### src/rtl/frame_stat_accum_pkg.sv
// Shared types and width helpers for the frame statistics accumulator.
package frame_stat_pkg;

   typedef enum logic [1:0] {
      IDLE  = 2'b00,
      ACCUM = 2'b01,
      DONE  = 2'b10
   } state_t;

   function automatic int cnt_w(input int frame_len);
      return $clog2(frame_len + 1);
   endfunction

   // Enough headroom for FRAME_LEN full-scale samples without wrap.
   function automatic int sum_w(input int width, input int frame_len);
      return width + $clog2(frame_len);
   endfunction

endpackage

### src/rtl/frame_stat_accum_if.sv
// Sample stream in, held frame result out, plus FSM state for observation.
// Handshake: a transfer happens on a cycle where both valid and its ready are high.
interface frame_stat_accum_if
   import frame_stat_pkg::*;
#(
   parameter int WIDTH     = 8,
   parameter int FRAME_LEN = 4
);
   localparam int CNT_W = cnt_w(FRAME_LEN);
   localparam int SUM_W = sum_w(WIDTH, FRAME_LEN);

   logic             start;
   logic             in_valid;
   logic [WIDTH-1:0] in_data;
   logic             in_ready;
   logic             out_valid;
   logic             out_ready;
   logic [SUM_W-1:0] out_sum;
   logic [WIDTH-1:0] out_max;
   logic [WIDTH-1:0] out_min;
   logic [CNT_W-1:0] out_max_idx;
   logic [CNT_W-1:0] out_min_idx;
   logic             busy;
   state_t           state;

   modport master (
      output start, in_valid, in_data, out_ready,
      input  in_ready, out_valid, out_sum, out_max, out_min,
             out_max_idx, out_min_idx, busy, state
   );

   modport slave (
      input  start, in_valid, in_data, out_ready,
      output in_ready, out_valid, out_sum, out_max, out_min,
             out_max_idx, out_min_idx, busy, state
   );

endinterface

### src/rtl/frame_stat_accum_stat_update.sv
// Next max/min/index selection for one accepted sample.
// Strict compares keep the earliest index on ties.
module stat_update #(
   parameter int WIDTH = 8,
   parameter int CNT_W = 3
) (
   input  logic             first,
   input  logic [WIDTH-1:0] data,
   input  logic [CNT_W-1:0] idx,
   input  logic [WIDTH-1:0] cur_max,
   input  logic [WIDTH-1:0] cur_min,
   input  logic [CNT_W-1:0] cur_max_idx,
   input  logic [CNT_W-1:0] cur_min_idx,
   output logic [WIDTH-1:0] nxt_max,
   output logic [WIDTH-1:0] nxt_min,
   output logic [CNT_W-1:0] nxt_max_idx,
   output logic [CNT_W-1:0] nxt_min_idx
);

   always_comb begin
      nxt_max     = cur_max;
      nxt_max_idx = cur_max_idx;
      nxt_min     = cur_min;
      nxt_min_idx = cur_min_idx;
      if (first || (data > cur_max)) begin
         nxt_max     = data;
         nxt_max_idx = idx;
      end
      if (first || (data < cur_min)) begin
         nxt_min     = data;
         nxt_min_idx = idx;
      end
   end

endmodule

### src/rtl/frame_stat_accum.sv
// Accumulates a frame of FRAME_LEN samples into sum, max and min (with positions)
// and holds the result until downstream takes it.
module frame_stat_accum
   import frame_stat_pkg::*;
#(
   parameter int WIDTH     = 8,
   parameter int FRAME_LEN = 4
) (
   input logic                clk,
   input logic                rst_n,
   frame_stat_accum_if.slave  bus
);

   localparam int CNT_W = cnt_w(FRAME_LEN);
   localparam int SUM_W = sum_w(WIDTH, FRAME_LEN);

   state_t           state;
   state_t           next_state;
   logic             in_ready;
   logic             out_valid;
   logic             busy;
   logic             accept;
   logic             last;

   logic [CNT_W-1:0] cnt;
   logic [SUM_W-1:0] sum;
   logic [WIDTH-1:0] max_r;
   logic [WIDTH-1:0] min_r;
   logic [CNT_W-1:0] max_idx_r;
   logic [CNT_W-1:0] min_idx_r;

   logic [SUM_W-1:0] nxt_sum;
   logic [WIDTH-1:0] nxt_max;
   logic [WIDTH-1:0] nxt_min;
   logic [CNT_W-1:0] nxt_max_idx;
   logic [CNT_W-1:0] nxt_min_idx;

   logic [SUM_W-1:0] out_sum;
   logic [WIDTH-1:0] out_max;
   logic [WIDTH-1:0] out_min;
   logic [CNT_W-1:0] out_max_idx;
   logic [CNT_W-1:0] out_min_idx;

   assign accept  = bus.in_valid & in_ready;
   assign last    = (cnt == CNT_W'(FRAME_LEN - 1));
   assign nxt_sum = sum + SUM_W'(bus.in_data);

   stat_update #(
      .WIDTH (WIDTH),
      .CNT_W (CNT_W)
   ) u_stat_update (
      .first       (cnt == '0),
      .data        (bus.in_data),
      .idx         (cnt),
      .cur_max     (max_r),
      .cur_min     (min_r),
      .cur_max_idx (max_idx_r),
      .cur_min_idx (min_idx_r),
      .nxt_max     (nxt_max),
      .nxt_min     (nxt_min),
      .nxt_max_idx (nxt_max_idx),
      .nxt_min_idx (nxt_min_idx)
   );

   always_ff @(posedge clk or negedge rst_n) begin
      if (!rst_n) state <= IDLE;
      else        state <= next_state;
   end

   always_comb begin
      next_state = state;
      in_ready   = 1'b0;
      out_valid  = 1'b0;
      busy       = 1'b0;
      case (state)
         IDLE: begin
            if (bus.start) next_state = ACCUM;
         end
         ACCUM: begin
            in_ready = 1'b1;
            busy     = 1'b1;
            if (bus.in_valid && last) next_state = DONE;
         end
         DONE: begin
            out_valid = 1'b1;
            busy      = 1'b1;
            if (bus.out_ready) next_state = IDLE;
         end
         default: next_state = IDLE;
      endcase
   end

   // Working registers restart on start; result registers load only on the
   // final sample so they keep the previous frame's result through IDLE.
   always_ff @(posedge clk or negedge rst_n) begin
      if (!rst_n) begin
         cnt         <= '0;
         sum         <= '0;
         max_r       <= '0;
         min_r       <= '0;
         max_idx_r   <= '0;
         min_idx_r   <= '0;
         out_sum     <= '0;
         out_max     <= '0;
         out_min     <= '0;
         out_max_idx <= '0;
         out_min_idx <= '0;
      end else begin
         if ((state == IDLE) && bus.start) begin
            cnt <= '0;
            sum <= '0;
         end else if (accept) begin
            cnt       <= cnt + CNT_W'(1);
            sum       <= nxt_sum;
            max_r     <= nxt_max;
            min_r     <= nxt_min;
            max_idx_r <= nxt_max_idx;
            min_idx_r <= nxt_min_idx;
         end
         if (accept && last) begin
            out_sum     <= nxt_sum;
            out_max     <= nxt_max;
            out_min     <= nxt_min;
            out_max_idx <= nxt_max_idx;
            out_min_idx <= nxt_min_idx;
         end
      end
   end

   assign bus.in_ready    = in_ready;
   assign bus.out_valid   = out_valid;
   assign bus.busy        = busy;
   assign bus.state       = state;
   assign bus.out_sum     = out_sum;
   assign bus.out_max     = out_max;
   assign bus.out_min     = out_min;
   assign bus.out_max_idx = out_max_idx;
   assign bus.out_min_idx = out_min_idx;

endmodule

### src/flat_wrapper.sv
// flat-port wrapper written by rule: the top's interface ports become plain ports
module frame_stat_accum_flat import frame_stat_pkg::*;
#(
   parameter int WIDTH     = 8,
   parameter int FRAME_LEN = 4
)
  (clk, rst_n, bus_start, bus_in_valid, bus_in_data, bus_out_ready, bus_in_ready, bus_out_valid, bus_out_sum, bus_out_max, bus_out_min, bus_out_max_idx, bus_out_min_idx, bus_busy, bus_state);
  frame_stat_accum_if #(.WIDTH(WIDTH), .FRAME_LEN(FRAME_LEN)) bus_i ();
  input logic clk;
  input logic rst_n;
  input wire logic [$bits(bus_i.start)-1:0] bus_start;
  input wire logic [$bits(bus_i.in_valid)-1:0] bus_in_valid;
  input wire logic [$bits(bus_i.in_data)-1:0] bus_in_data;
  input wire logic [$bits(bus_i.out_ready)-1:0] bus_out_ready;
  output wire logic [$bits(bus_i.in_ready)-1:0] bus_in_ready;
  output wire logic [$bits(bus_i.out_valid)-1:0] bus_out_valid;
  output wire logic [$bits(bus_i.out_sum)-1:0] bus_out_sum;
  output wire logic [$bits(bus_i.out_max)-1:0] bus_out_max;
  output wire logic [$bits(bus_i.out_min)-1:0] bus_out_min;
  output wire logic [$bits(bus_i.out_max_idx)-1:0] bus_out_max_idx;
  output wire logic [$bits(bus_i.out_min_idx)-1:0] bus_out_min_idx;
  output wire logic [$bits(bus_i.busy)-1:0] bus_busy;
  output wire logic [$bits(bus_i.state)-1:0] bus_state;
  assign bus_i.start = bus_start;
  assign bus_i.in_valid = bus_in_valid;
  assign bus_i.in_data = bus_in_data;
  assign bus_i.out_ready = bus_out_ready;
  assign bus_in_ready = bus_i.in_ready;
  assign bus_out_valid = bus_i.out_valid;
  assign bus_out_sum = bus_i.out_sum;
  assign bus_out_max = bus_i.out_max;
  assign bus_out_min = bus_i.out_min;
  assign bus_out_max_idx = bus_i.out_max_idx;
  assign bus_out_min_idx = bus_i.out_min_idx;
  assign bus_busy = bus_i.busy;
  assign bus_state = bus_i.state;
  frame_stat_accum #(.WIDTH(WIDTH), .FRAME_LEN(FRAME_LEN)) u_core (.clk(clk), .rst_n(rst_n), .bus(bus_i));
endmodule
### config.mk
export PLATFORM = ihp-sg13g2
export DESIGN_NAME = frame_stat_accum_flat
export DESIGN_NICKNAME = d
export VERILOG_FILES = /design/src/rtl/frame_stat_accum_pkg.sv /design/src/rtl/frame_stat_accum_if.sv /design/src/rtl/frame_stat_accum_stat_update.sv /design/src/rtl/frame_stat_accum.sv /design/src/flat_wrapper.sv
export SDC_FILE = /design/constraint.sdc
export NUM_CORES = 1
export LEC_CHECK = 0
export ABC_AREA = 0
export BUFFER_PORTS_ARGS = -buffer_cell sg13g2_buf_2
export CAP_MARGIN = 20
export CORE_MARGIN = 20
export CORE_UTILIZATION = 63
export CTS_CLUSTER_SIZE = 8
export DETAILED_ROUTE_END_ITERATION = 10
export HOLD_SLACK_MARGIN = 0.1
export PLACE_DENSITY = 0.88
export SKIP_LAST_GASP = 1
export SLEW_MARGIN = 20
export SYNTH_ARGS = -nofsm -noshare
export SYNTH_HDL_FRONTEND = slang
export SYNTH_HIERARCHICAL = 1
export SYNTH_SLANG_ARGS = --single-unit
### constraint.sdc
create_clock -name clk -period 3.3 [get_ports clk]
set_input_delay 0.33 -clock clk [delete_from_list [all_inputs] [get_ports clk]]
set_output_delay 0.33 -clock clk [all_outputs]
set_load 0.005 [all_outputs]
### ihp-sg13g2_excerpts/config.mk
# Some lines of ihp-sg13g2/config.mk
# A value set with ?= is a default, which the design's own settings replace.
export DONT_USE_CELLS += \
sg13g2_lgcp_1 \
sg13g2_sighold \
sg13g2_slgcp_1 \
sg13g2_dfrbp_2
export MIN_ROUTING_LAYER    ?= Metal2
export MAX_ROUTING_LAYER    ?= Metal5
### ihp-sg13g2_excerpts/tech.lef
# Some lines of ihp-sg13g2/lef/sg13g2_tech.lef
LAYER Metal2
  TYPE ROUTING ;
  DIRECTION VERTICAL ;
  PITCH 0.48 ;
  WIDTH 0.20 ;
END Metal2
LAYER Metal3
  TYPE ROUTING ;
  DIRECTION HORIZONTAL ;
  PITCH 0.42 ;
  WIDTH 0.20 ;
END Metal3
LAYER Metal4
  TYPE ROUTING ;
  DIRECTION VERTICAL ;
  PITCH 0.48 ;
  WIDTH 0.20 ;
END Metal4
LAYER Metal5
  TYPE ROUTING ;
  DIRECTION HORIZONTAL ;
  PITCH 0.42 ;
  WIDTH 0.20 ;
END Metal5
# Some lines of ihp-sg13g2/lef/sg13g2_stdcell.lef
SITE CoreSite
  CLASS CORE ;
  SIZE 0.48 BY 3.78 ;
END CoreSite
### ihp-sg13g2_excerpts/setRC.tcl
# Some lines of ihp-sg13g2/setRC.tcl
# kohm/um and pF/um, for estimates until the routed wires are extracted.
set_layer_rc -layer Metal2 -resistance 2.53519E-03 -capacitance 1.69121E-04
set_layer_rc -layer Metal3 -resistance 1.54329E-03 -capacitance 1.82832E-04
set_layer_rc -layer Metal4 -resistance 6.31424E-04 -capacitance 1.66454E-04
set_layer_rc -layer Metal5 -resistance 6.84051E-04 -capacitance 8.57431E-05
set_wire_rc -signal -resistance 2.07259E-03 -capacitance 1.73072E-04
set_wire_rc -clock -resistance 2.48603E-03 -capacitance 1.44812E-04
### ihp-sg13g2_excerpts/cells.lib
/* Excerpt of the cell library that the flow read, with its values unchanged. It holds, for a
   selection of cell families, the type with the most total area after synthesis (run 1). Some cells
   of the worst setup path after layout (run 1) are included. Delay tables are given for some arcs
   of that path, cut to the rows and columns near its slews and loads. The other tables are samples,
   cut to their first index points. Everything else is left out. */
/* ihp-sg13g2/lib/sg13g2_stdcell_typ_1p20V_25C.lib */
library (sg13g2_stdcell_typ_1p20V_25C) {
  delay_model : table_lookup;
  capacitive_load_unit (1,pf);
  leakage_power_unit : "1pW";
  time_unit : "1ns";
  voltage_unit : "1V";
  nom_temperature : 25;
  nom_voltage : 1.2;
  operating_conditions (sg13g2_stdcell_typ_1p20V_25C) {
    process : 1;
    temperature : 25;
    voltage : 1.2;
  }
  lu_table_template (TIMING_DELAY_7x7ds1) {
    variable_1 : input_net_transition;
    variable_2 : total_output_net_capacitance;
  }
  power_lut_template (passive_POWER_7x1ds1) {
    variable_1 : input_transition_time;
  }
  cell (sg13g2_a21o_1) {
    area : 12.7008;
    cell_leakage_power : 158.296;
    pin (X) {
      direction : "output";
      function : "((A1*A2)+B1)";
      max_capacitance : 0.3;
    }
    pin (A1) {
      direction : "input";
      capacitance : 0.00271758;
    }
    pin (A2) {
      direction : "input";
      capacitance : 0.00280734;
    }
    pin (B1) {
      direction : "input";
      capacitance : 0.00263163;
    }
  }
  cell (sg13g2_buf_1) {
    area : 7.2576;
    pin (X) {
      direction : "output";
      function : "A";
      max_capacitance : 0.3;
      timing () {
        related_pin : "A";
        timing_sense : positive_unate;
        timing_type : combinational;
        cell_rise (TIMING_DELAY_7x7ds1) {
          index_1 ("0.3294, 0.6408");
          index_2 ("0.0234, 0.039, 0.0648");
          values ( \
            "0.202704, 0.246186, 0.317797", \
            "0.249008, 0.292117, 0.363637" \
          );
        }
      }
    }
    pin (A) {
      direction : "input";
      capacitance : 0.00226339;
    }
  }
  cell (sg13g2_dfrbpq_1) {
    area : 48.9888;
    cell_leakage_power : 510.516;
    pin (Q) {
      direction : "output";
      function : "IQ";
      max_capacitance : 0.3;
      timing () {
        related_pin : "CLK";
        timing_sense : non_unate;
        timing_type : rising_edge;
        cell_rise (TIMING_DELAY_7x7ds1) {
          index_1 ("0.0186, 0.0966");
          index_2 ("0.0234, 0.039");
          values ( \
            "0.221556, 0.264872", \
            "0.259702, 0.303134" \
          );
        }
      }
    }
    pin (CLK) {
      direction : "input";
      capacitance : 0.00276968;
      internal_power () {
        rise_power (passive_POWER_7x1ds1) {
          index_1 ("0.0186, 0.0966, 0.174");
          values ( \
            "0.0110468, 0.0106605, 0.0106869" \
          );
        }
      }
    }
    pin (D) {
      direction : "input";
      capacitance : 0.00141962;
    }
    pin (RESET_B) {
      direction : "input";
      capacitance : 0.00508666;
    }
    ff (IQ,IQN) {
      clear : "RESET_B'";
      clocked_on : "CLK";
      next_state : "D";
    }
  }
  cell (sg13g2_mux2_1) {
    area : 18.144;
    cell_leakage_power : 246.339;
    pin (X) {
      direction : "output";
      function : "(!S*A0)+(S*A1)";
      max_capacitance : 0.3;
    }
    pin (A0) {
      direction : "input";
      capacitance : 0.00278055;
    }
    pin (A1) {
      direction : "input";
      capacitance : 0.00288461;
    }
    pin (S) {
      direction : "input";
      capacitance : 0.00505031;
    }
  }
  cell (sg13g2_nand2_1) {
    area : 7.2576;
    pin (Y) {
      direction : "output";
      function : "!(A*B)";
      max_capacitance : 0.3;
      timing () {
        related_pin : "B";
        timing_sense : negative_unate;
        timing_type : combinational;
        cell_fall (TIMING_DELAY_7x7ds1) {
          index_1 ("0.0186, 0.0966");
          index_2 ("0.0234, 0.039");
          values ( \
            "0.128175, 0.191859", \
            "0.16506, 0.229528" \
          );
        }
      }
    }
    pin (A) {
      direction : "input";
      capacitance : 0.00288593;
    }
    pin (B) {
      direction : "input";
      capacitance : 0.00297812;
    }
  }
  cell (sg13g2_nor2b_2) {
    area : 12.7008;
    pin (Y) {
      direction : "output";
      function : "!(A+!B_N)";
      max_capacitance : 0.6;
      timing () {
        related_pin : "B_N";
        timing_sense : positive_unate;
        timing_type : combinational;
        cell_rise (TIMING_DELAY_7x7ds1) {
          index_1 ("0.0966, 0.174, 0.3294");
          index_2 ("0.001, 0.0468");
          values ( \
            "0.116584, 0.252127", \
            "0.14183, 0.278166", \
            "0.178896, 0.316831" \
          );
        }
      }
    }
    pin (A) {
      direction : "input";
      capacitance : 0.00567165;
    }
    pin (B_N) {
      direction : "input";
      capacitance : 0.00268047;
    }
  }
  cell (sg13g2_o21ai_1) {
    area : 9.072;
    cell_leakage_power : 126.64;
    pin (Y) {
      direction : "output";
      function : "!((A1+A2)*B1)";
      max_capacitance : 0.3;
    }
    pin (A1) {
      direction : "input";
      capacitance : 0.00337155;
    }
    pin (A2) {
      direction : "input";
      capacitance : 0.0033406;
    }
    pin (B1) {
      direction : "input";
      capacitance : 0.00320963;
    }
  }
  cell (sg13g2_xnor2_1) {
    area : 14.5152;
    cell_leakage_power : 194.767;
    pin (Y) {
      direction : "output";
      function : "!(A^B)";
      max_capacitance : 0.3;
    }
    pin (A) {
      direction : "input";
      capacitance : 0.00562179;
    }
    pin (B) {
      direction : "input";
      capacitance : 0.00508831;
    }
  }
}
Word level (Yosys, flattened, before mapping)
Index checks and enable logic that the tools add are counted.

$add $sub $neg: 2. $lt $le $gt $ge: 2. Eq/ne operators: 6. Muxes and demuxes: 15. Bitwise logic cells: 2. Reductions and logical operators: 11.

Operator list (number): 10-bit 2-to-1 mux (2); 8-bit 2-to-1 mux (2); 3-bit 2-to-1 mux (4); 10-bit by 8-bit adder with 10-bit output (1); 8-bit greater-than comparator (1); 8-bit less-than comparator (1); 2-bit 2-to-1 mux (3); 2-bit one-hot mux with 3 select lines (1); 2-bit != test (second input constant) (2); 3-bit by 1-bit adder with 3-bit output (second input constant) (1); 3-bit by 2-bit == test with 1-bit output (second input constant) (1); 1-bit logical AND (3); 3-bit logical NOT (1); 1-bit 2-to-1 mux (3); 3-bit AND reduction (1); 2-bit by 1-bit == test with 1-bit output (second input constant) (1); 2-bit == test (second input constant) (1); 2-bit logical NOT (1); 1-bit logical OR (2); 2-bit by 1-bit != test with 1-bit output (second input constant) (1); 2-bit AND reduction (1); 2-bit nonzero test (1); 2-bit OR reduction (1); 1-bit bitwise AND (1); 1-bit NOT (1).

Register bits after elaboration: 69. Input bits: 13. Output and inout bits: 37. Word-level logic and storage cells: 50.

Longest topological paths before layout
Gate-level depths: netlist (run 1).

Word-level depth: 5. Gate-level depth with buffers: 8. Depth with buffers taken out: 7.

By module
The synthesis (run 1) kept the hierarchy.

Modules (own cells, without submodules): frame_stat_accum (instances 1, cells an instance 305, area each 6085.3 µm², seq. area each 3380.2 µm²); stat_update (instances 1, cells an instance 80, area each 974.3 µm², seq. area each 0.0 µm²).

Worst setup path after synthesis (run 1)
Ideal clock, no wire load.

Path type: input to register. From: input port bus_in_data[6]. To: register u_core.max_r[2]. Library setup time: 0.122 ns. Data arrival time: 1.153 ns. Required time: 3.178 ns. Slack: 2.026 ns. Stages on the path: 8. Buffers on the path: 1. Path through: xnor2_1 > nand3_1 > nor4_1 > o21ai_1 > nand2_2 > buf_8 > mux2_2 > mux2_1.

Cells in the longest elaborated chain, start to end: 3.

Ends and longest elaborated chain: start: declaration (line flat_wrapper.sv:13) `input wire logic [$bits(bus_i.in_data)-1:0] bus_in_data;`; 8-bit greater-than comparator (line frame_stat_accum_stat_update.sv:25) `if (first || (data > cur_max)) begin`; 1-bit logical OR (line frame_stat_accum_stat_update.sv:25); 8-bit 2-to-1 mux (line frame_stat_accum_stat_update.sv:25); via u_core.nxt_max[2] (line frame_stat_accum.sv:33) `logic [WIDTH-1:0] nxt_max;`; end signal: assignment (line frame_stat_accum.sv:115) `max_r <= nxt_max;`; end: declaration (line frame_stat_accum.sv:27) `logic [WIDTH-1:0] max_r;`.

The timed path passes the listed nets, and every way through them passes these cells. A chain may end at the register's enable or synchronous reset.

Worst setup path in the final report (run 1)
From: register u_core.state[0] (netlist: u_core/bus.state[0]). To: register u_core.out_min[5] (netlist: u_core/bus.out_min[5]).

Cells in the longest elaborated chain, start to end: 4.

Ends and longest elaborated chain: start: declaration (line frame_stat_accum.sv:17) `state_t state;`; start signal: assignment (line frame_stat_accum.sv:67) `else state <= next_state;`; 2-bit by 1-bit == test with 1-bit output (line frame_stat_accum.sv:75) `case (state)`; 1-bit 2-to-1 mux (line frame_stat_accum.sv:75); 1-bit bitwise AND (line frame_stat_accum.sv:44) `assign accept = bus.in_valid & in_ready;`; 1-bit logical AND (line frame_stat_accum.sv:120) `if (accept && last) begin`; end signal: assignment (line frame_stat_accum.sv:123) `out_min <= nxt_min;`; end: declaration (line frame_stat_accum.sv:40) `logic [WIDTH-1:0] out_min;`.

Every way passes these cells.

The excerpt's cells in the synthesized netlist (run 1)
Cells by type: dfrbpq_1 (number 69, area of all instances 3380.2 µm²); mux2_1 (number 65, area of all instances 1179.4 µm²); o21ai_1 (number 32, area of all instances 290.3 µm²); xnor2_1 (number 17, area of all instances 246.8 µm²); a21o_1 (number 16, area of all instances 203.2 µm²); nand2_1 (number 26, area of all instances 188.7 µm²); buf_1 (number 8, area of all instances 58.1 µm²); nor2b_2 (number 2, area of all instances 25.4 µm²); other types (26) (number 150, area of all instances 1487.5 µm²); all cells (number 385, area of all instances 7059.6 µm²).

Slew, load and delay along the final worst setup path (run 1)
With extracted wires. A load is pins plus wire; the timer also models wire resistance, so a delay can differ from the table's value at that load.

Path type: register to register. Launch clock arrival: 0.3281 ns.

Arc by arc: dfrbpq_1 (timing arc CLK -> Q, edge in and out rise -> rise, wire delay to the input 0.0000 ns, input transition 0.0324 ns, fanout 6, load capacitance 0.0241 pF, cell delay 0.2301 ns, arrival at the output 0.5582 ns); nor2b_2 (timing arc B_N -> Y, edge in and out rise -> rise, wire delay to the input 0.0002 ns, input transition 0.1037 ns, fanout 4, load capacitance 0.0163 pF, cell delay 0.1642 ns, arrival at the output 0.7226 ns); nand2_1 (timing arc B -> Y, edge in and out rise -> fall, wire delay to the input 0.0001 ns, input transition 0.0941 ns, fanout 8, load capacitance 0.0359 pF, cell delay 0.2149 ns, arrival at the output 0.9376 ns); nor3_1 (timing arc C -> Y, edge in and out fall -> rise, wire delay to the input 0.0005 ns, input transition 0.2097 ns, fanout 7, load capacitance 0.0479 pF, cell delay 0.5442 ns, arrival at the output 1.4824 ns); buf_1 (timing arc A -> X, edge in and out rise -> rise, wire delay to the input 0.0014 ns, input transition 0.6158 ns, fanout 8, load capacitance 0.0565 pF, cell delay 0.3361 ns, arrival at the output 1.8199 ns); mux2_1 (timing arc S -> X, edge in and out rise -> fall, wire delay to the input 0.0014 ns, input transition 0.2359 ns, fanout 1, load capacitance 0.0041 pF, cell delay 0.2145 ns, arrival at the output 2.0358 ns).

Data arrival time: 2.0358 ns. Required time: 3.5119 ns. Slack: 1.4761 ns.

==> impl_results.md, run 1 <==
* Run status: complete, but fails checks
* Violated checks: max-fanout violations
* Yosys warns at 5
* Post-CTS Setup Bufs at 0
* # Max-Cap Violations at 0
* Setup crit start: u_core/bus.state[0]
* Sw frac at 0.274
* Peak supply drop at 6.25 mV
* CP Capture Type: flop
* Int Power at 2.70 mW
* Via-to-Cell Ratio at 6.51
* Fin. Hold Viols at 0
* DR DRC count at 0
* Starting Density at 0.655
* Main combinational cell family by area after synthesis: multiplexers
* WL/cell at 26.7 um
* Worst Max-Slew Pin Slew at 0.616 ns
* Syn Inst Count at 385
* Vias in the first global route at 3156
* Gpl congestion at 0.507
* Net Switching at 1.02 mW
* HPWL Detailed at 9790 um
* Post-synthesis xor/xnor area fraction at 0.0514
* Clock Sink Count at 69
* Compound-Gate Fraction of Synth Area at 0.113
* Required @ worst endpoint at 3.51 ns
* Worst reg2reg setup slack at 1.48 ns
* Avg Cell Area, Syn at 18.3 um2
* Fin crit period at 1.82 ns
* Worst skew pair latency at 0.33 ns
* Logic pwr share at 0.333
* Commonest cells after routing, fill and taps aside: dfrbpq_1 (69), mux2_1 (65), buf_2 (49), buf_1 (38), o21ai_1 (32)
* Pin count of the biggest net entering global routing at 17
* FF-to-FF path depth at 5
* Final setup fails at 0
* Tot GR Track Use at 0.0844
* Netlist cell types at 34
* Area Overhead vs Synth at 13.7%
* R2r endpoint: u_core/bus.out_min[5]
* Setup_tns at 0 ns
* Core area at 10800 um2
* Port Buffers at 49
* HP Class: input pin to flop
* WS Path Type: flop to flop
* CTS tree: built
* # rows at 27
* I/O pins at 50
* Register bit total from synthesis at 69
* Hold_buf cts at 0
* Crit path max fanout at 8
* Nets at 485
* DR vias at 3133
* Post_cts resized at 0
* Tap Count at 0
* Pwr Density at 464 nW/um2
* Mux cell area share after synthesis at 0.170
* Gr ovfl total at 0
* Crit start category: flop
* Global-route wire length before repair at 20600 um
* Die Width at 146 um
* Post-route ant nets at 0
* Clock Tree Root: buf_4
* Clock power share at 0.166
* Fraction of layout cells with a size suffix above 1 at 0.154
* Clk_skew at 0.00364 ns
* RSZ-0062 raised after global routing: no
* Non-filler cells, final at 481
* Top FF cell, synth: dfrbpq_1
* N_diodes at 0
* Peak Freq at 548 MHz
* 1st-pass router iterations at 4
* Mapped Nets at 398
* Die H at 146 um
* Relative slew slack at 0.754
* Mapped Area at 7060 um2
* Reg clk slew, reported paths at 0.03 ns
* DRT iter0 DRCs at 218
* Final Cycle Share at 0.553
* Setup crit end: u_core/bus.out_min[5]
* Commonest non-fill, non-tap cell in the layout: dfrbpq_1
* H-tree levels at 4
* Sequential element share of the synthesized area at 0.479
* Slew Limit Fails at 0
* CTS buffer count at 17
* Seq pwr share at 0.501
* Worst path arrival time at 2.04 ns
* Total wire length at 12800 um
* Max-fanout violation count at 1
* Simple-gate portion of the synthesized area at 0.145
* Clock Path Buffers at 2
* Initial antenna violation count at 0
* DP Cell Count at 453
* Pleak at 229 nW
* DIE AREA at 21300 um2
* Worst R2R Start: u_core/bus.state[0]
==> cells by family after synthesis <==
group / count (synthesis)
compound gates: 77
xor+xnor: 25
buf+inv: 36
flops: 69
mux: 66
simple gates: 112
==> critical path, stage by stage, from the launching register on <==
cell      delay (ns)
dfrbpq_1        0.23
nor2b_2         0.16
nand2_1         0.21
nor3_1          0.54
buf_1           0.34
mux2_1          0.21
==> how the worst min path moves through the flow <==
stage | from | endpoint | slack [ns] | depth (start not counted)
finish | bus_out_ready | u_core/bus.state[1] | 0.15 | 2
detailed placement | u_core/bus.out_sum[2] | u_core/bus.out_sum[2] | 0.28 | 2
floorplan | u_core/bus.out_sum[0] | u_core/bus.out_sum[0] | 0.27 | 2
CTS | bus_out_ready | u_core/bus.state[1] | 0.13 | 2
global route | bus_out_ready | u_core/bus.state[1] | 0.13 | 2
global placement | u_core/bus.out_sum[6] | u_core/bus.out_sum[6] | 0.27 | 2
==> power by group through the flow <==
stage	registers (mW)	logic [mW]	clock network, mW
final	1.87	1.24	0.618
after global routing	1.90	1.36	0.664
after CTS	1.87	1.24	0.628
after detailed placement	1.88	1.24	0
after global placement	1.86	1.19	0
after floorplan	1.82	0.930	0
==> registers in the layout, indices dropped and copies added, names as in the netlist <==
name / flops
u_core/bus.out_min_idx: 3
u_core/bus.out_max: 8
u_core/bus.out_sum: 10
u_core/max_r: 8
u_core/cnt: 3
u_core/min_idx_r: 3
u_core/bus.out_max_idx: 3
u_core/sum: 10
u_core/max_idx_r: 3
u_core/min_r: 8
u_core/bus.out_min: 8
u_core/bus.state: 2
==> final cells by class <==
| cell class | count | area, um2 |
|---|---|---|
| fillers | 454 | 2750 |
| inverters | 17 | 92.5 |
| clock buffers | 17 | 392 |
| flip-flops and latches | 69 | 3380 |
| clock inverters | 11 | 59.9 |
| multi-input cells | 280 | 3380 |
| repair buffers | 87 | 720 |
==> metal layers <==
metal	part of all wire	wire [um]	GRT usage	up-vias
Metal1	-	-	-	1595
Metal2	0.51	6600	0.221	1442
Metal3	0.43	5550	0.127	87
Metal4	0.047	607	0.00195	9
Metal5	0.0056	72	0	-
==> synth_stat cells (all sizes together) (8+ instances only) <==
library cell / n / area share
dfrbpq: 69 / 0.48
mux2: 66 / 0.17
o21ai: 32 / 0.041
nand2: 27 / 0.028
buf: 19 / 0.029
a21oi: 18 / 0.024
inv: 17 / 0.013
nor2: 17 / 0.017
xnor2: 17 / 0.035
a21o: 16 / 0.029
nand2b: 13 / 0.017
nand3: 13 / 0.017
nor3: 9 / 0.012
nor2b: 8 / 0.011
xor2: 8 / 0.016
==> through the flow <==
stage                      util  hold slack (ns)  total power, mW  cell area [um2]  setup WS [ns]
after global placement    0.703            0.270             3.05             7570           1.45
after CTS                 0.745            0.131             3.74             8030           1.47
final                     0.745            0.149             3.72             8030           1.48
after detailed placement  0.703            0.275             3.11             7570           1.43
after floorplan               -            0.270             2.75             7060           2.03
after global routing      0.745            0.128             3.92             8030           1.33
(Power assumes the default switching activity.)
==> inputs of run 2 (changes only) <==
--- a/config.mk
+++ b/config.mk
@@ -9,11 +9,11 @@
 export BUFFER_PORTS_ARGS = -buffer_cell sg13g2_buf_2
 export CAP_MARGIN = 20
 export CORE_MARGIN = 20
-export CORE_UTILIZATION = 63
+export CORE_UTILIZATION = 53
 export CTS_CLUSTER_SIZE = 8
 export DETAILED_ROUTE_END_ITERATION = 10
 export HOLD_SLACK_MARGIN = 0.1
-export PLACE_DENSITY = 0.88
+export PLACE_DENSITY = 0.79
 export SKIP_LAST_GASP = 1
 export SLEW_MARGIN = 20
 export SYNTH_ARGS = -nofsm -noshare
==> constraint.sdc (replaced) <==
create_clock -name clk -period 1.5 [get_ports clk]
set_input_delay 0.15 -clock clk [delete_from_list [all_inputs] [get_ports clk]]
set_output_delay 0.15 -clock clk [all_outputs]
set_load 0.005 [all_outputs]
==> run 2 against run 1 <==
Net effect: the flow still finishes with violations (max-fanout violations); sequential share of layout area decreased by 1.1 points; cell area up 2.6%; first-iteration DRC count rose by 9.2%; global-route usage fell by 0.66 points; clock power grew 120%; core utilization is 9.3 points lower; worst setup slack worse by 1.4 ns; clock-buffer cell count stayed put; maximum frequency is 29% higher; total power increased by 120%; largest cell class is now multi-input combinational cells.
==> impl_results.md, run 2 (synthesis gave the netlist of run 1 again) <==
* Run status: complete, but fails checks (unchanged)
* Violated checks: max-fanout violations (unchanged)
* Final Cycle Share at 0.945 (was 0.553)
* Gr ovfl total at 0 (unchanged)
* Pwr Density at 1010 nW/um2 (was 464 nW/um2)
* WS Path Type: flop to flop (unchanged)
* Clock Tree Root: buf_4 (unchanged)
* Clk_skew at 0.00315 ns (was 0.00364 ns)
* Die Width at 155 um (was 146 um)
* H-tree levels at 4 (unchanged)
* DR vias at 3194 (was 3133)
* Global Route Metal3 Usage at 0.116 (was 0.127)
* # Max-Cap Violations at 0 (unchanged)
* Slack of the critical path at 0.0819 ns (was 1.48 ns)
* Core area at 12600 um2 (was 10800 um2)
* # rows at 29 (was 27)
* Worst path arrival time at 1.64 ns (was 2.04 ns)
* Clock Path Buffers at 2 (unchanged)
* Biggest regs: u_core/bus.out_sum (10), u_core/sum (10) (unchanged)
* CTS tree: built (unchanged)
* Via-to-Cell Ratio at 6.47 (was 6.51)
* Commonest non-fill, non-tap cell in the layout: dfrbpq_1 (unchanged)
* Starting Density at 0.559 (was 0.655)
* N_diodes at 0 (unchanged)
* Pin count of the biggest net entering global routing at 17 (unchanged)
* Metal2 Use GR at 0.204 (was 0.221)
* Fin crit period at 1.42 ns (was 1.82 ns)
* DP Worst Slack at 0.0413 ns (was 1.43 ns)
* Filler Cell Count at 614 (was 454)
* Commonest cells after routing, fill and taps aside: dfrbpq_1 (69), mux2_1 (65), buf_2 (56), buf_1 (36), o21ai_1 (32) (was dfrbpq_1 (69), mux2_1 (65), buf_2 (49), buf_1 (38), o21ai_1 (32))
* CP Capture Type: flop (unchanged)
* Relative slew slack at 0.889 (was 0.754)
* Gpl congestion at 0.518 (was 0.507)
* Pleak at 330 nW (was 229 nW)
* Max-fanout violation count at 1 (unchanged)
* Tap Count at 0 (unchanged)
* Gr busiest metal: Metal2 (unchanged)
* Total wire length at 13500 um (was 12800 um)
* Global-route wire length before repair at 21100 um (was 20600 um)
* RSZ-0062 raised after global routing: no (unchanged)
* Slew Limit Fails at 0 (unchanged)
* DR DRC count at 0 (unchanged)
* Final setup fails at 0 (unchanged)
* Worst skew pair latency at 0.34 ns (was 0.33 ns)
* Required @ worst endpoint at 1.72 ns (was 3.51 ns)
* Area Overhead vs Synth at 16.6% (was 13.7%)
* Peak supply drop at 8.93 mV (was 6.25 mV)
* CTS buffer count at 17 (unchanged)
* HP Class: input pin to flop (unchanged)
* Worst Max-Slew Pin Slew at 0.277 ns (was 0.616 ns)
* HPWL Detailed at 10200 um (was 9790 um)
* Reg clk slew, reported paths at 0.03 ns (about the same)
* Crit path max fanout at 8 (unchanged)
* Initial antenna violation count at 0 (unchanged)
* Post-route ant nets at 0 (unchanged)
* Fin. Hold Viols at 0 (unchanged)
* Dpl cell area at 7690 um2 (was 7570 um2)
* Peak Freq at 705 MHz (was 548 MHz)
* Crit start category: flop (unchanged)
* Post-Layout Inst Area at 8230 um2 (was 8030 um2)
* Fraction of layout cells with a size suffix above 1 at 0.176 (was 0.154)
* DRT iter0 DRCs at 238 (was 218)
* I/O pins at 50 (unchanged)
* Clock Sink Count at 69 (unchanged)
* Vias in the first global route at 3163 (was 3156)
* 1st-pass router iterations at 4 (unchanged)
* Setup_tns at 0 ns (unchanged)
* Tot GR Track Use at 0.0778 (was 0.0844)
* Metal4 Use GR at 0.00211 (was 0.00195)
* WL/cell at 27.3 um (was 26.7 um)
* Die H at 155 um (was 146 um)
* Nets at 498 (was 485)
* Port Buffers at 49 (unchanged)
* DIE AREA at 24200 um2 (was 21300 um2)
==> run 2: cell type report <==
type,instances,area [um2],area share
Timing Repair Buffer,100,911,0.111
Inverter,17,92.5,0.0112
Multi-Input combinational cell,280,3400,0.413
Sequential cell,69,3380,0.411
Clock inverter,11,59.9,0.00727
Clock buffer,17,392,0.0476
==> run 2: critical path, cell delays in order, from the launching register on <==
cell and delay [ns]:
dfrbpq_1 0.21, xor2_1 0.13, nor3_1 0.05, a221oi_1 0.15
nor2_1 0.07, o21ai_1 0.22, buf_8 0.16, mux2_1 0.18
mux2_1 0.13
==> run 2: final timing paths <==
check | from | end | slack (ns) | cells after the start
setup / recovery | u_core/min_r[2] | u_core/min_r[0] | 0.08 | 8
hold / removal | bus_in_data[3] | u_core/max_r[3] | 0.18 | 3
setup reg to reg | u_core/min_r[2] | u_core/min_r[0] | 0.08 | 8
hold reg to reg | u_core/bus.out_sum[4] | u_core/bus.out_sum[4] | 0.29 | 2
max in group asynchronous | rst_n | u_core/bus.out_sum[3] | 0.60 | 4
min in group asynchronous | rst_n | u_core/bus.out_max_idx[1] | 0.41 | 2
==> run 2: what timing repair did <==
action,CTS,global route
setup buffers,0,1
endpoints found under the hold margin,6,1
setup endpoints to repair,0,8
resized for setup,0,2
hold buffers,3,1
==> run 2: metrics by stage <==
| step | hold WS [ns] | power (mW) | util | instances |
|---|---|---|---|---|
| final | 0.179 | 8.32 | 0.652 | 494 |
| after global routing | 0.168 | 8.75 | 0.652 | 494 |
| after CTS | 0.105 | 8.35 | 0.649 | 492 |
| after detailed placement | 0.277 | 6.96 | 0.609 | 461 |
| after global placement | 0.272 | 6.83 | 0.609 | 461 |
| after floorplan | 0.232 | 6.05 | - | 385 |
==> run 2: routing by layer <==
metal | vias to the layer above | routed length (um)
Metal5 | - | 0
Metal4 | 0 | 704
Metal3 | 104 | 5720
Metal2 | 1464 | 7070
Metal1 | 1626 | -
==> run 2: where the power goes <==
part	total (mW)	internal, mW	switching, mW
registers	4.13	3.67	0.461
logic	2.84	1.55	1.28
clock network	1.35	0.826	0.528
total	8.32	6.05	2.27
==> inputs of run 3 (changes only) <==
--- a/config.mk
+++ b/config.mk
@@ -9,11 +9,11 @@
 export BUFFER_PORTS_ARGS = -buffer_cell sg13g2_buf_2
 export CAP_MARGIN = 20
 export CORE_MARGIN = 20
-export CORE_UTILIZATION = 53
+export CORE_UTILIZATION = 40
 export CTS_CLUSTER_SIZE = 8
 export DETAILED_ROUTE_END_ITERATION = 10
 export HOLD_SLACK_MARGIN = 0.1
-export PLACE_DENSITY = 0.79
+export PLACE_DENSITY = 0.65
 export SKIP_LAST_GASP = 1
 export SLEW_MARGIN = 20
 export SYNTH_ARGS = -nofsm -noshare
==> run 3 against run 2 <==
Net effect: the flow still finishes with violations (max-fanout violations); clock skew is 0.0048 ns higher; maximum frequency grew 5.2%; die area grew 24%; cell area up 0.97%; clock-buffer cell count stayed put; sequential cell count did not move; non-clock buffer count grew 12; first-iteration DRC count decreased by 30%; sequential share of layout area decreased by 0.39 points; critical endpoint is now u_core/min_r[5]; highest routed layer unchanged.
==> impl_results.md, run 3 (synthesis gave the netlist of run 1 again) <==
* Total wire length at 13400 um (was 13500 um)
* Gpl congestion at 0.514 (was 0.518)
* Final setup fails at 0 (unchanged)
* Die Width at 173 um (was 155 um)
* Dpl cell area at 7810 um2 (was 7690 um2)
* Area Overhead vs Synth at 17.8% (was 16.6%)
* CTS buffer count at 17 (unchanged)
* Slack of the critical path at 0.151 ns (was 0.0819 ns)
* Port Buffers at 49 (unchanged)
* CP cell instances: nand2b_1, nand3b_1, a221oi_1, nor2_1, o21ai_1, buf_4, mux2_1, mux2_1 (was xor2_1, nor3_1, a221oi_1, nor2_1, o21ai_1, buf_8, mux2_1, mux2_1)
* Required @ worst endpoint at 1.72 ns (about the same)
* Pin count of the biggest net entering global routing at 17 (unchanged)
* H-tree levels at 4 (unchanged)
* WS Path Type: flop to flop (unchanged)
* Sw frac at 0.270 (was 0.273)
* Worst Max-Slew Pin Slew at 0.306 ns (was 0.277 ns)
* Crit path max fanout at 8 (unchanged)
* Worst skew pair latency at 0.34 ns (about the same)
* Starting Density at 0.415 (was 0.559)
* Final Cycle Share at 0.899 (was 0.945)
* N_diodes at 0 (unchanged)
* Initial antenna violation count at 0 (unchanged)
* Clock Path Buffers at 2 (unchanged)
* Slowest stage delay, CP at 0.20 ns (was 0.22 ns)
* DRT iter0 DRCs at 166 (was 238)
* 1st-pass router iterations at 4 (unchanged)
* Relative slew slack at 0.878 (was 0.889)
* Post-Layout Inst Area at 8310 um2 (was 8230 um2)
* Worst path arrival time at 1.57 ns (was 1.64 ns)
* DR vias at 3162 (was 3194)
* # Max-Cap Violations at 0 (unchanged)
* Setup crit start: u_core/min_r[1] (was u_core/min_r[2])
* Pwr Density at 1000 nW/um2 (was 1010 nW/um2)
* Global-route wire length before repair at 21100 um (about the same)
* Slew Limit Fails at 0 (unchanged)
* CTS tree: built (unchanged)
* WL/cell at 26.5 um (was 27.3 um)
* Max-fanout violation count at 1 (unchanged)
* Gr ovfl total at 0 (unchanged)
* Fin crit period at 1.35 ns (was 1.42 ns)
* HPWL Detailed at 10400 um (was 10200 um)
* Int Power at 6.07 mW (was 6.05 mW)
* Via-to-Cell Ratio at 6.25 (was 6.47)
* Slowest CP cell: dfrbpq_1 (was o21ai_1)
* Setup_tns at 0 ns (unchanged)
* Net Switching at 2.25 mW (was 2.27 mW)
* Clock Tree Root: buf_4 (unchanged)
* Reg clk slew, reported paths at 0.03 ns (about the same)
* Tap Count at 0 (unchanged)
* Worst reg2reg setup slack at 0.15 ns (was 0.08 ns)
* Clock power share at 0.162 (was 0.163)
* Clk_skew at 0.00798 ns (was 0.00315 ns)
* # rows at 34 (was 29)
* Peak supply drop at 18.7 mV (was 8.93 mV)
* Tot GR Track Use at 0.0617 (was 0.0778)
* Fraction of layout cells with a size suffix above 1 at 0.168 (was 0.176)
* Hold path start: bus_in_valid (was bus_in_data[3])
* Fin. Hold Viols at 0 (unchanged)
* Core area at 17000 um2 (was 12600 um2)
* Post-CTS Setup Bufs at 0 (unchanged)
* Post-route ant nets at 0 (unchanged)
* I/O pins at 50 (unchanged)
* Violated checks: max-fanout violations (unchanged)
* DIE AREA at 29900 um2 (was 24200 um2)
* RSZ-0062 raised after global routing: no (unchanged)
* Worst R2R Start: u_core/min_r[1] (was u_core/min_r[2])
* Nets at 510 (was 498)
* Seq pwr share at 0.490 (was 0.496)
* Commonest cells after routing, fill and taps aside: dfrbpq_1 (69), mux2_1 (65), buf_2 (54), buf_1 (50), o21ai_1 (32) (was dfrbpq_1 (69), mux2_1 (65), buf_2 (56), buf_1 (36), o21ai_1 (32))
* Vias in the first global route at 3283 (was 3163)
* Clock Sink Count at 69 (unchanged)
* CP Capture Type: flop (unchanged)
* Biggest regs: u_core/bus.out_sum (10), u_core/sum (10) (unchanged)
* DP Worst Slack at 0.0565 ns (was 0.0413 ns)
* Peak Freq at 742 MHz (was 705 MHz)
* Commonest non-fill, non-tap cell in the layout: dfrbpq_1 (unchanged)
* Crit start category: flop (unchanged)
* Logic pwr share at 0.349 (was 0.341)
* HP Class: input pin to flop (unchanged)
* Most used cell along the critical path: mux2_1 (unchanged)
* Run status: complete, but fails checks (unchanged)
* Pleak at 590 nW (was 330 nW)
* Die H at 173 um (was 155 um)
* DR DRC count at 0 (unchanged)
==> run 3: cell count changes in the layout (fill, tap and decap cells not counted) <==
cell | before | now
buf_1 | 36 | 50
buf_2 | 56 | 54
buf_8 | 18 | 19
dlygate4sd3_1 | 4 | 3
nor4_1 | 1 | 2
nor4_2 | 2 | 1
==> run 3: metrics by stage <==
step | std cells | utilization | hold WS [ns] | total power [mW]
global placement | 475 | 0.458 | 0.272 | 6.93
finish | 506 | 0.488 | 0.120 | 8.32
global route | 506 | 0.488 | 0.109 | 8.80
CTS | 506 | 0.488 | 0.105 | 8.39
floorplan | 385 | - | 0.232 | 6.05
detailed placement | 475 | 0.458 | 0.276 | 7.00
==> run 3: worst paths after layout <==
kind / endpoint / cells after the start
worst max register to register: u_core/min_r[5] / 8
worst max-delay path: u_core/min_r[5] / 8
worst min register to register: u_core/bus.out_sum[6] / 2
max in group asynchronous: u_core/bus.state[1] / 4
worst min-delay path: u_core/bus.state[0] / 4
min in group asynchronous: u_core/bus.out_max_idx[1] / 2
==> run 3: critical path: cells and delay by family (launching register included) <==
family | cells | cell delay, ns
and+or+nand+nor | 3 | 0.26
DFF | 1 | 0.20
buffers and inverters | 1 | 0.17
muxes | 2 | 0.32
AOI/OAI and AO/OA | 2 | 0.28
==> run 3: timing repair <==
action / 4_1_cts / 5_1_grt
gates resized for setup: 0 / 1
endpoints found under the setup margin: 0 / 10
hold buffers: 3 / 0
endpoints found under the hold margin: 4 / 0
==> run 3: final cells by class <==
| class | instances | area, um2 |
|---|---|---|
| fillers | 1002 | 8710 |
| flip-flops and latches | 69 | 3380 |
| clock buffers | 17 | 392 |
| repair buffers | 112 | 1000 |
| clock inverters | 11 | 59.9 |
| inverters | 17 | 92.5 |
| multi-input cells | 280 | 3390 |
==> run 3: routing by layer <==
layer / wire, um / up-vias / share of wire / GRT usage
Metal2: 7200 / 1458 / 0.54 / 0.156
Metal5: 0 / - / 0 / 0
Metal4: 199 / 0 / 0.015 / 0
Metal3: 5990 / 53 / 0.45 / 0.0975
Metal1: - / 1651 / - / -
==> run 3: power by group through the flow <==
| stage | Clock, mW | Sequential, mW | Combinational (mW) |
|---|---|---|---|
| after detailed placement | 0 | 4.10 | 2.90 |
| after CTS | 1.37 | 4.08 | 2.94 |
| after floorplan | 0 | 4.01 | 2.04 |
| after global routing | 1.45 | 4.14 | 3.21 |
| after global placement | 0 | 4.08 | 2.85 |
| final | 1.35 | 4.07 | 2.90 |
